`src/rtl/freq_bcd_counter.sv`:
```
// Gated BCD frequency counter: counts synchronized fx rises while enabled, latches on Latch_EN rise.
// Latency fx->counter SYNC_STAGES+1 clks, no backpressure; `define FREQ_OVF_SATURATE_EN holds at all-9s on overflow.
module freq_bcd_counter #(
  parameter int DIGITS      = 6,
  parameter int SYNC_STAGES = 2
) (
  input  logic                clk,
  input  logic                rst,
  input  logic                fx,
  input  logic                Counter_EN,
  input  logic                Latch_EN,
  input  logic                Counter_Clr,
  output logic [4*DIGITS-1:0] bcd_out,
  output logic                over_flag,
  output logic                data_valid
);

  localparam int W = 4 * DIGITS;
  localparam logic [W-1:0] ALL_NINES = {DIGITS{4'h9}};

  logic [SYNC_STAGES-1:0] fx_sync_q, fx_sync_d;
  logic [SYNC_STAGES-1:0] en_sync_q, en_sync_d;
  logic [SYNC_STAGES-1:0] lat_sync_q, lat_sync_d;
  logic [SYNC_STAGES-1:0] clr_sync_q, clr_sync_d;
  logic                   fx_dly_q, fx_dly_d;
  logic                   lat_dly_q, lat_dly_d;
  logic [W-1:0]           counter_q, counter_d;
  logic                   ovf_q, ovf_d;
  logic [W-1:0]           bcd_q, bcd_d;
  logic                   over_q, over_d;
  logic                   valid_q, valid_d;

  logic fx_s, en_s, lat_s, clr_s;
  logic fx_rise, lat_rise;

  // Ripple BCD increment: each digit at 9 rolls to 0 and passes the carry upward.
  function automatic logic [W-1:0] bcd_inc(input logic [W-1:0] v);
    logic [W-1:0] r;
    logic         carry;
    r     = v;
    carry = 1'b1;
    for (int i = 0; i < DIGITS; i++) begin
      if (carry) begin
        if (v[4*i +: 4] == 4'd9) begin
          r[4*i +: 4] = 4'd0;
        end else begin
          r[4*i +: 4] = v[4*i +: 4] + 4'd1;
          carry       = 1'b0;
        end
      end
    end
    return r;
  endfunction

  always_comb begin
    fx_sync_d  = {fx_sync_q[SYNC_STAGES-2:0], fx};
    en_sync_d  = {en_sync_q[SYNC_STAGES-2:0], Counter_EN};
    lat_sync_d = {lat_sync_q[SYNC_STAGES-2:0], Latch_EN};
    clr_sync_d = {clr_sync_q[SYNC_STAGES-2:0], Counter_Clr};
  end

  assign fx_s     = fx_sync_q[SYNC_STAGES-1];
  assign en_s     = en_sync_q[SYNC_STAGES-1];
  assign lat_s    = lat_sync_q[SYNC_STAGES-1];
  assign clr_s    = clr_sync_q[SYNC_STAGES-1];
  assign fx_rise  = fx_s & ~fx_dly_q;
  assign lat_rise = lat_s & ~lat_dly_q;

  always_comb begin
    fx_dly_d  = fx_s;
    lat_dly_d = lat_s;
    counter_d = counter_q;
    ovf_d     = ovf_q;
    bcd_d     = bcd_q;
    over_d    = over_q;
    valid_d   = 1'b0;

    // Clear dominates, including the illegal overlap with the gate window.
    if (clr_s) begin
      counter_d = '0;
      ovf_d     = 1'b0;
    end else if (en_s && fx_rise) begin
      if (counter_q == ALL_NINES) begin
        ovf_d = 1'b1;
`ifdef FREQ_OVF_SATURATE_EN
        counter_d = ALL_NINES;
`else
        counter_d = '0;
`endif
      end else begin
        counter_d = bcd_inc(counter_q);
      end
    end

    // Capture the registered count, so a same-clk count edge lands only in the counter.
    if (lat_rise) begin
      bcd_d   = counter_q;
      over_d  = ovf_q;
      valid_d = 1'b1;
    end
  end

  always_ff @(posedge clk) begin
    if (rst) begin
      fx_sync_q  <= '0;
      en_sync_q  <= '0;
      lat_sync_q <= '0;
      clr_sync_q <= '0;
      fx_dly_q   <= 1'b0;
      lat_dly_q  <= 1'b0;
      counter_q  <= '0;
      ovf_q      <= 1'b0;
      bcd_q      <= '0;
      over_q     <= 1'b0;
      valid_q    <= 1'b0;
    end else begin
      fx_sync_q  <= fx_sync_d;
      en_sync_q  <= en_sync_d;
      lat_sync_q <= lat_sync_d;
      clr_sync_q <= clr_sync_d;
      fx_dly_q   <= fx_dly_d;
      lat_dly_q  <= lat_dly_d;
      counter_q  <= counter_d;
      ovf_q      <= ovf_d;
      bcd_q      <= bcd_d;
      over_q     <= over_d;
      valid_q    <= valid_d;
    end
  end

  assign bcd_out    = bcd_q;
  assign over_flag  = over_q;
  assign data_valid = valid_q;

endmodule

```
`config.mk`:
```
export PLATFORM = ihp-sg13g2
export DESIGN_NAME = freq_bcd_counter
export DESIGN_NICKNAME = d
export VERILOG_FILES = /design/src/rtl/freq_bcd_counter.sv
export SDC_FILE = /design/constraint.sdc
export NUM_CORES = 1
export LEC_CHECK = 0
export ABC_AREA = 0
export BUFFER_PORTS_ARGS = -buffer_cell sg13g2_buf_2
export CORE_ASPECT_RATIO = 0.6
export CORE_UTILIZATION = 40
export DETAILED_ROUTE_END_ITERATION = 8
export PLACE_DENSITY = 0.7
export SLEW_MARGIN = 15
export SYNTH_ARGS = -nofsm -noshare
export SYNTH_HDL_FRONTEND = slang
export SYNTH_SLANG_ARGS = --single-unit
```
`constraint.sdc`:
```
create_clock -name clk -period 2 [get_ports clk]
set_input_delay 0.1 -clock clk [delete_from_list [all_inputs] [get_ports clk]]
set_output_delay 0.1 -clock clk [all_outputs]
set_load 0.05 [all_outputs]
```
# Word-level counts from Yosys, hierarchy flattened
# Index checks and enable logic that the tools add are counted.
totals:
  mem_count: 0
  romBits: 0
  latchBits: 0
  word_cells: 83
  ramBits: 0
  regBits: 61
  output_inout_bits: 26
classes:
  n_shift: 0
  n_eq_ne: 7
  n_div: 0
  multipliers: 0
  n_reduce_logical: 13
  order_cmp: 0
  n_mux: 37
  bitwise_logic: 4
  n_addsub: 6
ops:
  columns: ["operator", "n"]
  rows:
  - ["4-bit two-way mux", 11]
  - ["1-bit two-way mux", 25]
  - ["4-bit by 1-bit adder with 4-bit output (second input constant)", 6]
  - ["24-bit == test (second input constant)", 1]
  - ["4-bit == test (second input constant)", 6]
  - ["24-bit two-way mux", 1]
  - ["2-bit AND reduction", 6]
  - ["2-bit nonzero test", 5]
  - ["1-bit bitwise AND", 2]
  - ["1-bit NOT", 2]
  - ["2-bit OR reduction", 1]
  - ["1-bit logical AND", 1]

# Longest topological paths before layout
# Gate-level depths: netlist (run 1).
logic_depth:
  word_depth: 23
  mapped_depth: 6
  depth_no_buf: 5

# Worst setup path before layout (run 1)
# Ideal clock, no wire load.
synth_path:
  path_type: "register to register"
  start: "reg fx_dly_q"
  end: "reg counter_q[23]"
  synth_period_minus_slack_ps: 1155
  required_time_ps: 1876
  arrival_ps: 1031
  path_buffers: 1
  setup_ps: 124
  path_slack_ps: 845
  stages_incl_launch_ff: 7
  path_cell_list: "dfrbpq_1 nand3b_1 nor4_2 buf_8 nand4_1 mux2_1 a21oi_2"
synth_via:
  elab_chain_cells: 4
synth_lines:
  columns: ["item", "line", "text"]
  rows:
  - ["start, declared", "25", "logic fx_dly_q, fx_dly_d;"]
  - ["start signal, assigned", "121", "fx_dly_q <= fx_dly_d;"]
  - ["1-bit NOT", "66", "assign fx_rise = fx_s & ~fx_dly_q;"]
  - ["1-bit bitwise AND", "66", null]
  - ["1-bit logical AND", "82", "end else if (en_s && fx_rise) begin"]
  - ["2-bit AND reduction (no source line)", null, null]
  - ["end signal, assigned", "123", "counter_q <= counter_d;"]
  - ["end, declared", "27", "logic [W-1:0] counter_q, counter_d;"]
# Every way passes these cells.
# A chain may end at the register's enable or synchronous reset.

# Worst setup path in the final report (run 1)
layout_path:
  start: "reg fx_dly_q"
  end: "reg counter_q[18]"
# Same word-level chain as after synthesis.

==> results of run 1 <==
## critical path: stages (launching register included)
cell      delay [ns]
dfrbpq_1        0.17
nand3b_1        0.23
nor4_2          0.23
nand4_1         0.40
or3_1           0.23
a21oi_1         0.07
## kinds of logic (layout without fill, tap and decap cells)
group | after synthesis | in the layout | share of synthesized area (%)
AO/OA/AOI/OAI | 52 | 52 | 9.35
AND/OR/NAND/NOR | 145 | 145 | 24.2
XOR/XNOR | 8 | 8 | 2.24
buffers and inverters | 30 | 90 | 4.62
other | 1 | 61 | 0.140
flip-flops | 61 | 61 | 57.7
multiplexers | 5 | 5 | 1.75
## metal layers
layer   vias up  routed length [µm]  track usage [%]
Metal3        8                3930             9.94
Metal4        0                  42                0
Metal5        -                   0                0
Metal1     1227                   -                -
Metal2      905                4340             12.4
## report_power, final
part	total [µW]	internal [µW]	switching [µW]
combinational	60.3	21.6	38.6
sequential	1660	1660	1.76
clock	1640	1200	438
total	3360	2880	478
## layout make-up
cell class,count,area (µm²),area share (%)
Tie cell,61,443,6.55
Timing Repair Buffer,57,552,8.15
Multi-Input combinational cell,210,1950,28.8
Clock buffer,17,749,11.1
Inverter,13,70.8,1.05
Sequential cell,61,2990,44.2
Clock inverter,3,16.3,0.241
## registers in the layout, indices dropped and copies added (netlist names)
signal,cells
lat_sync_q,2
ovf_q,1
clr_sync_q,2
en_sync_q,2
fx_sync_q,2
data_valid,1
bcd_out,24
over_flag,1
fx_dly_q,1
lat_dly_q,1
counter_q,24
## through the flow
| step | cells | worst slack (ns) | utilization [%] | hold WS [ns] | instance area, µm² |
|---|---|---|---|---|---|
| 5_1_grt | 422 | 0.349 | 55.6 | 0.272 | 6760 |
| 2_1_floorplan | 362 | 0.845 | - | 0.190 | 5620 |
| 3_5_place_dp | 393 | 0.569 | 48.1 | 0.255 | 5850 |
| 3_3_place_gp | 393 | 0.628 | 48.1 | 0.251 | 5850 |
| 6_report | 422 | 0.555 | 55.6 | 0.262 | 6760 |
| 4_1_cts | 422 | 0.557 | 55.6 | 0.264 | 6760 |
## Yosys cell counts (6+ instances only)
cell | n | area [µm²]
o21ai_1 | 10 | 90.7
inv_1 | 13 | 70.8
nand2_1 | 61 | 443
nand3_1 | 7 | 63.5
nor2b_1 | 20 | 181
buf_1 | 12 | 87.1
nor2_1 | 17 | 123
a21oi_1 | 38 | 345
nand2b_1 | 10 | 90.7
nand4_1 | 8 | 87.1
dfrbpq_1 | 61 | 2990
or3_1 | 6 | 76.2
## final timing paths
| kind | slack, ns | depth (start not counted) | startpoint | to |
|---|---|---|---|---|
| setup / recovery | 0.56 | 5 | fx_dly_q | counter_q[18] |
| hold / removal | 0.26 | 1 | lat_sync_q[0] | lat_sync_q[1] |
| setup reg to reg | 0.56 | 5 | fx_dly_q | counter_q[18] |
| hold reg to reg | 0.26 | 1 | lat_sync_q[0] | lat_sync_q[1] |
## placed cells by master (no fill, tap or decap), types with 3 or more instances in the layout
cell type,instances
a21oi_1,38
buf_1,17
buf_16,16
buf_2,31
dfrbpq_1,61
dlygate4sd3_1,9
inv_1,16
mux2_1,5
nand2_1,61
nand2b_1,10
nand3_1,7
nand3b_1,4
nand4_1,8
nor2_1,17
nor2b_1,20
nor4_1,4
o21ai_1,10
or3_1,6
tiehi,61
xnor2_1,3
xor2_1,5
==> run metrics, run 1 <==
status complete, but fails checks; failing checks fanout limit; crit path launch type flop; fmax around 0.69 GHz; Crit Path Max Fanout 7; gr usage total under 10%; initial antenna violation count 0; CTS Buf Count 17; Core ar. between 0.01 and 0.015 mm²; Vert. Die Dim around 120 µm; number of antenna diodes 0; CTS tree built; synthesis-stage register bit count about 60; total vias in the final route between 2000 and 2500; # port buffers 31; final setup TNS 0 ns; VDD IR max 5250 µV; nets@finish roughly 430; post-cts sizing count 0; fillers slightly below 700; first-pass GRT wire length 14100 µm; vias in the first global route 2365; postcts setup bufs 0; Lkg Pwr 0.378 µW; Synth Area per Inst between 15 and 20 µm²; I/O pin count 32; Root Buffer buf_8; CTS sink count between 60 and 70; Syn Std Cell Area between 0.005 and 0.006 mm²; row cnt 22; synthesis-to-finish area growth 30.6%; Routed WL 8310 µm; Period minus WS final around 1.4 ns; Cells after Synth a little over 300; final setup fails 0; die area approximately 0.022 mm²; Setup crit end kind flop; hold crit path type reg -> reg; Final ANT Viol Nets 0; library cells used by synthesis 29; Max H-tree Level 4; Worst-Margin Slew 0.390 ns; RSZ-0062 raised after global routing false; fin. max-slew vios 0; Clock Skew between 0.004 and 0.005 ns; Clock Tree Buf Depth 2; TritonRoute pass-1 iters 4; max-cap violations 0; layout cell share with drive strength beyond 1 around 12%; clock-pin transition on the worst setup and hold timing paths 0.03 ns; grt ovf 0; drt wl/cell slightly below 20 µm; Die X 182 µm; post-DR vias/cell approximately 5.1; Initial DRC Count 60; Fin. Hold Viols 0; Syn. warnings 1; sequential-to-total area share from yosys stat around 58%; Final HPWL DP roughly 6400 µm; CP Class reg -> reg; Cell Pwr Density around 500 mW/mm²; initial core utilization a little over two fifths; Relative slew margins a little over four fifths; num tapcells 0; largest net degree at the start of global routing 17; Skew-Pair Late Insertion Delay approximately 0.29 ns; Arrival @ worst endpoint 1.61 ns; GPL Wtd Cong between 0.4 and 0.5; hold_buf cts 9; Pwr Total ~3400 µW; final worst path period share roughly 72%; Critical Path RT roughly 2.2 ns; DRC viols 0; Primary FF master, synth dfrbpq_1; max-fanout violation count 1
(Power assumes the default switching activity.)
==> inputs of run 2 (changes only) <==
clock period = 1.4 ns   (was 2 ns; I/O delays follow)
==> run metrics, run 2 (same netlist as run 1, synthesis figures left out) <==
VDD IR max just under 6000 µV; # port buffers 31; CTS Buf Count 17; Critical Path RT approximately 1.6 ns; nets@finish between 400 and 500; Arrival @ worst endpoint 1.46 ns; Die X 182 µm; GPL Wtd Cong between 0.4 and 0.5; initial antenna violation count 0; synthesis-to-finish area growth 32.2%; failing checks fanout limit; row cnt 22; max-fanout violation count 1; TritonRoute pass-1 iters 4; Max H-tree Level 4; Lkg Pwr 0.373 µW; Clock Tree Buf Depth 2; vias in the first global route 2400; Initial DRC Count 100; fmax around 0.77 GHz; CTS sink count 61; post-DR vias/cell 5.18; grt ovf 0; Routed WL between 8000 and 9000 µm; Setup crit end kind flop; Core ar. 0.0122 mm²; hold crit path type reg -> reg; total vias in the final route around 2200; fin. max-slew vios 0; most frequent cells in the layout nand2_1, dfrbpq_1, tiehi; fillers between 600 and 700; CTS tree built; CP Class reg -> reg; Pwr Total approximately 4800 µW; I/O pin count 32; Final ANT Viol Nets 0; drt wl/cell 20.2 µm; Cell Pwr Density ~700 mW/mm²; layout cell share with drive strength beyond 1 between 10% and 20%; final instance area between 0.006 and 0.007 mm²; Period minus WS final around 1.3 ns; Skew-Pair Late Insertion Delay between 0.2 and 0.3 ns; pre-CTS setup slack 0.0437 ns; status complete, but fails checks; Clock Skew between 0.007 and 0.008 ns; gr usage total 5.71%; final worst path period share just over 90%; Root Buffer buf_8; Final HPWL DP ~6500 µm; initial core utilization a little over two fifths; DRC viols 0; die area roughly 0.022 mm²; number of antenna diodes 0; Crit Path Max Fanout 7; num tapcells 0; DP Area just under 0.006 mm²; final setup fails 0; Fin. Hold Viols 0; Relative slew margins 87.7%; max-cap violations 0; Worst-Margin Slew ~0.31 ns; worst setup margin 0.0994 ns; clock-pin transition on the worst setup and hold timing paths ~0.030 ns; crit path launch type flop; largest net degree at the start of global routing 17; first-pass GRT wire length roughly 14000 µm; Vert. Die Dim approximately 120 µm
## run 2: cell count changes in the layout (fill, tap and decap cells not counted), sizes merged
cell | before | now
buf | 65 | 73
## run 2: metal layers
metal	wire length [µm]	up-vias	GRT usage (%)	part of all wire (%)
Metal1	-	1245	-	-
Metal4	82	0	0	0.94
Metal3	4300	23	10.4	49
Metal2	4310	961	12.6	50
Metal5	0	-	0	0
## run 2: what timing repair did
item | CTS | global route
gates resized for setup | 0 | 1
endpoints found under the hold margin | 5 | 0
setup buffers | 0 | 2
setup endpoints to repair | 0 | 11
hold buffers | 9 | 0
## run 2: layout make-up
type	instances	area, µm²	share of cell area, %
sequential	61	2990	43.6
clock buffer	17	749	10.9
tie	61	443	6.46
inverter	13	70.8	1.03
multi-input combinational	210	1950	28.5
timing repair buffer	65	630	9.19
clock inverter	3	16.3	0.238
## run 2: worst max-delay path: stages (launching register included)
cell and delay (ns):
dfrbpq_1 0.19, nand2b_1 0.16, nor4_2 0.25, nand4_1 0.17
buf_1 0.17, or3_1 0.15, a21oi_1 0.08
## run 2: worst paths after layout
kind                  from            end  slack (ns)  cells after the start
max reg2reg   counter_q[2]  counter_q[18]         0.1                      6
max           counter_q[2]  counter_q[18]         0.1                      6
min          clr_sync_q[0]  clr_sync_q[1]        0.26                      1
min reg2reg  clr_sync_q[0]  clr_sync_q[1]        0.26                      1
## run 2: stage by stage
| stage | util, % | hold WS, ns | TNS, ns | instances |
|---|---|---|---|---|
| 2_1_floorplan | - | 0.160 | 0 | 362 |
| 3_3_place_gp | 48.5 | 0.225 | 0 | 399 |
| 3_5_place_dp | 48.5 | 0.225 | 0 | 399 |
| 4_1_cts | 56.0 | 0.261 | 0 | 428 |
| 5_1_grt | 56.3 | 0.265 | -0.0100 | 430 |
| 6_report | 56.3 | 0.261 | 0 | 430 |
## run 2: report_power, final
part	internal [µW]	switching, µW
clock	1710	630
combinational	32.0	56.6
sequential	2370	2.59
total	4120	689
==> inputs of run 3 (changes only) <==
CORE_UTILIZATION = 55   (was 40)
PLACE_DENSITY = 0.89   (was 0.7)
==> run metrics, run 3 (same netlist as run 1, synthesis figures left out) <==
P_sw 536 µW; internal power 3260 µW; Relative slew margins 87.3%; Routed WL approximately 9100 µm; crit path launch type flop; Crit Path Max Fanout 7; switching fraction of total power approximately 14%; Hold Path Origin fx_sync_q[0]; hold_ws 0.256 ns; Lkg Pwr 0.188 µW; Die X 160 µm; CTS tree built; Final Util between 70% and 80%; total vias in the final route 2351; drt wl/cell approximately 21 µm; register share of total power a little over three fifths; first-pass GRT wire length 14900 µm; Worst-Margin Slew around 0.32 ns; # port buffers 31; number of antenna diodes 0; Setup crit end kind flop; VDD IR max just under 20000 µV; status complete, but fails checks; hold crit path type reg -> reg; vias in the first global route about 2400; final setup fails 0; initial core utilization 57.8%; Arrival @ worst endpoint between 1.5 and 2 ns; max-cap violations 0; TritonRoute pass-1 iters 4; Clock Skew around 0.0023 ns; failing checks fanout limit; Period minus WS final around 1.3 ns; I/O pin count 32; GPL Wtd Cong 0.473; row cnt 19; Final HPWL DP just under 7000 µm; Initial DRC Count between 200 and 300; Clock Tree Buf Depth 2; CP Class reg -> reg; final setup TNS 0 ns; Cell Pwr Density between 500 and 600 mW/mm²; CTS Buf Count 17; Metal4 wire length ~390 µm; logic gate share of total power around 2.2%; max-fanout violation count 1; post-DR vias/cell between 5 and 6; Critical Path RT around 1.6 ns; wire length on Metal2 a little under 5000 µm; fin. max-slew vios 0; fillers ~420; CTS sink count 61; fmax ~0.76 GHz; Final ANT Viol Nets 0; clock-pin transition on the worst setup and hold timing paths around 0.03 ns; Clk pwr share ~35%; gr usage total 7.45%; num tapcells 0; nets@finish about 440; synthesis-to-finish area growth 24.6%; Vert. Die Dim 110 µm; r2r startpoint counter_q[10]; grt ovf 0; largest net degree at the start of global routing 17; final instance area about 0.0065 mm²; Max H-tree Level 4; Core ar. approximately 0.0090 mm²; die area 0.0177 mm²; DRC viols 0; most frequent cells in the layout nand2_1, dfrbpq_1, tiehi; initial antenna violation count 0; Fin. Hold Viols 0; Pwr Total 3800 µW; final worst path period share roughly 95%; Skew-Pair Late Insertion Delay roughly 0.33 ns; Reg2Reg Setup Slack ~0.077 ns; Root Buffer buf_4; layout cell share with drive strength beyond 1 13.0%; DP Area a little under 0.006 mm²; CP Launch Point counter_q[10]; Metal3 routed WL ~3800 µm
## run 3: cell count changes in the layout (fill, tap and decap cells not counted), sizes merged
cell | before | now
buf | 73 | 78
dlygate4sd3 | 9 | 5
## run 3: final cells by class
class	instances	area (µm²)	area share, %
clock buffer	17	392	6.07
tie	61	443	6.86
inverter	13	70.8	1.10
clock inverter	3	16.3	0.253
timing repair buffer	66	591	9.17
multi-input combinational	210	1950	30.3
sequential	61	2990	46.3
## run 3: worst max-delay path, stage by stage (launching register included)
cell,delay [ns]
dfrbpq_1,0.23
nand2b_1,0.19
nor3_2,0.20
nand4_1,0.17
buf_1,0.17
or3_1,0.16
a21oi_1,0.08
## run 3: final timing paths
kind	endpoint	depth (start not counted)
max	counter_q[18]	6
max reg2reg	counter_q[18]	6
min	fx_sync_q[1]	1
min reg2reg	fx_sync_q[1]	1
## run 3: power groups by stage
stage	combinational [µW]	sequential, µW	clock [µW]
global route	92.7	2370	1450
finish	81.9	2370	1340
CTS	78.0	2370	1370
floorplan	51.0	2400	0
detailed placement	69.3	2400	0
global placement	67.9	2400	0
## run 3: per-stage QoR
stage / instances / setup WS (ns)
floorplan: 362 / 0.245
finish: 431 / 0.0769
global placement: 400 / 0.127
detailed placement: 400 / 0.0372
CTS: 425 / 0.0203
global route: 431 / -0.0115
## run 3: per-layer routing
layer | vias up | share of wire (%) | track usage, %
Metal1 | 1248 | - | -
Metal2 | 1028 | 54 | 20.2
Metal3 | 75 | 41 | 10.7
Metal4 | 0 | 4.3 | 0.156
Metal5 | - | 0 | 0
## run 3: timing repair
| item | CTS | global route |
|---|---|---|
| setup endpoints to repair | 0 | 14 |
| setup buffers | 0 | 6 |
| hold buffers | 5 | 0 |
| endpoints found under the hold margin | 6 | 0 |
| gates resized for setup | 0 | 2 |
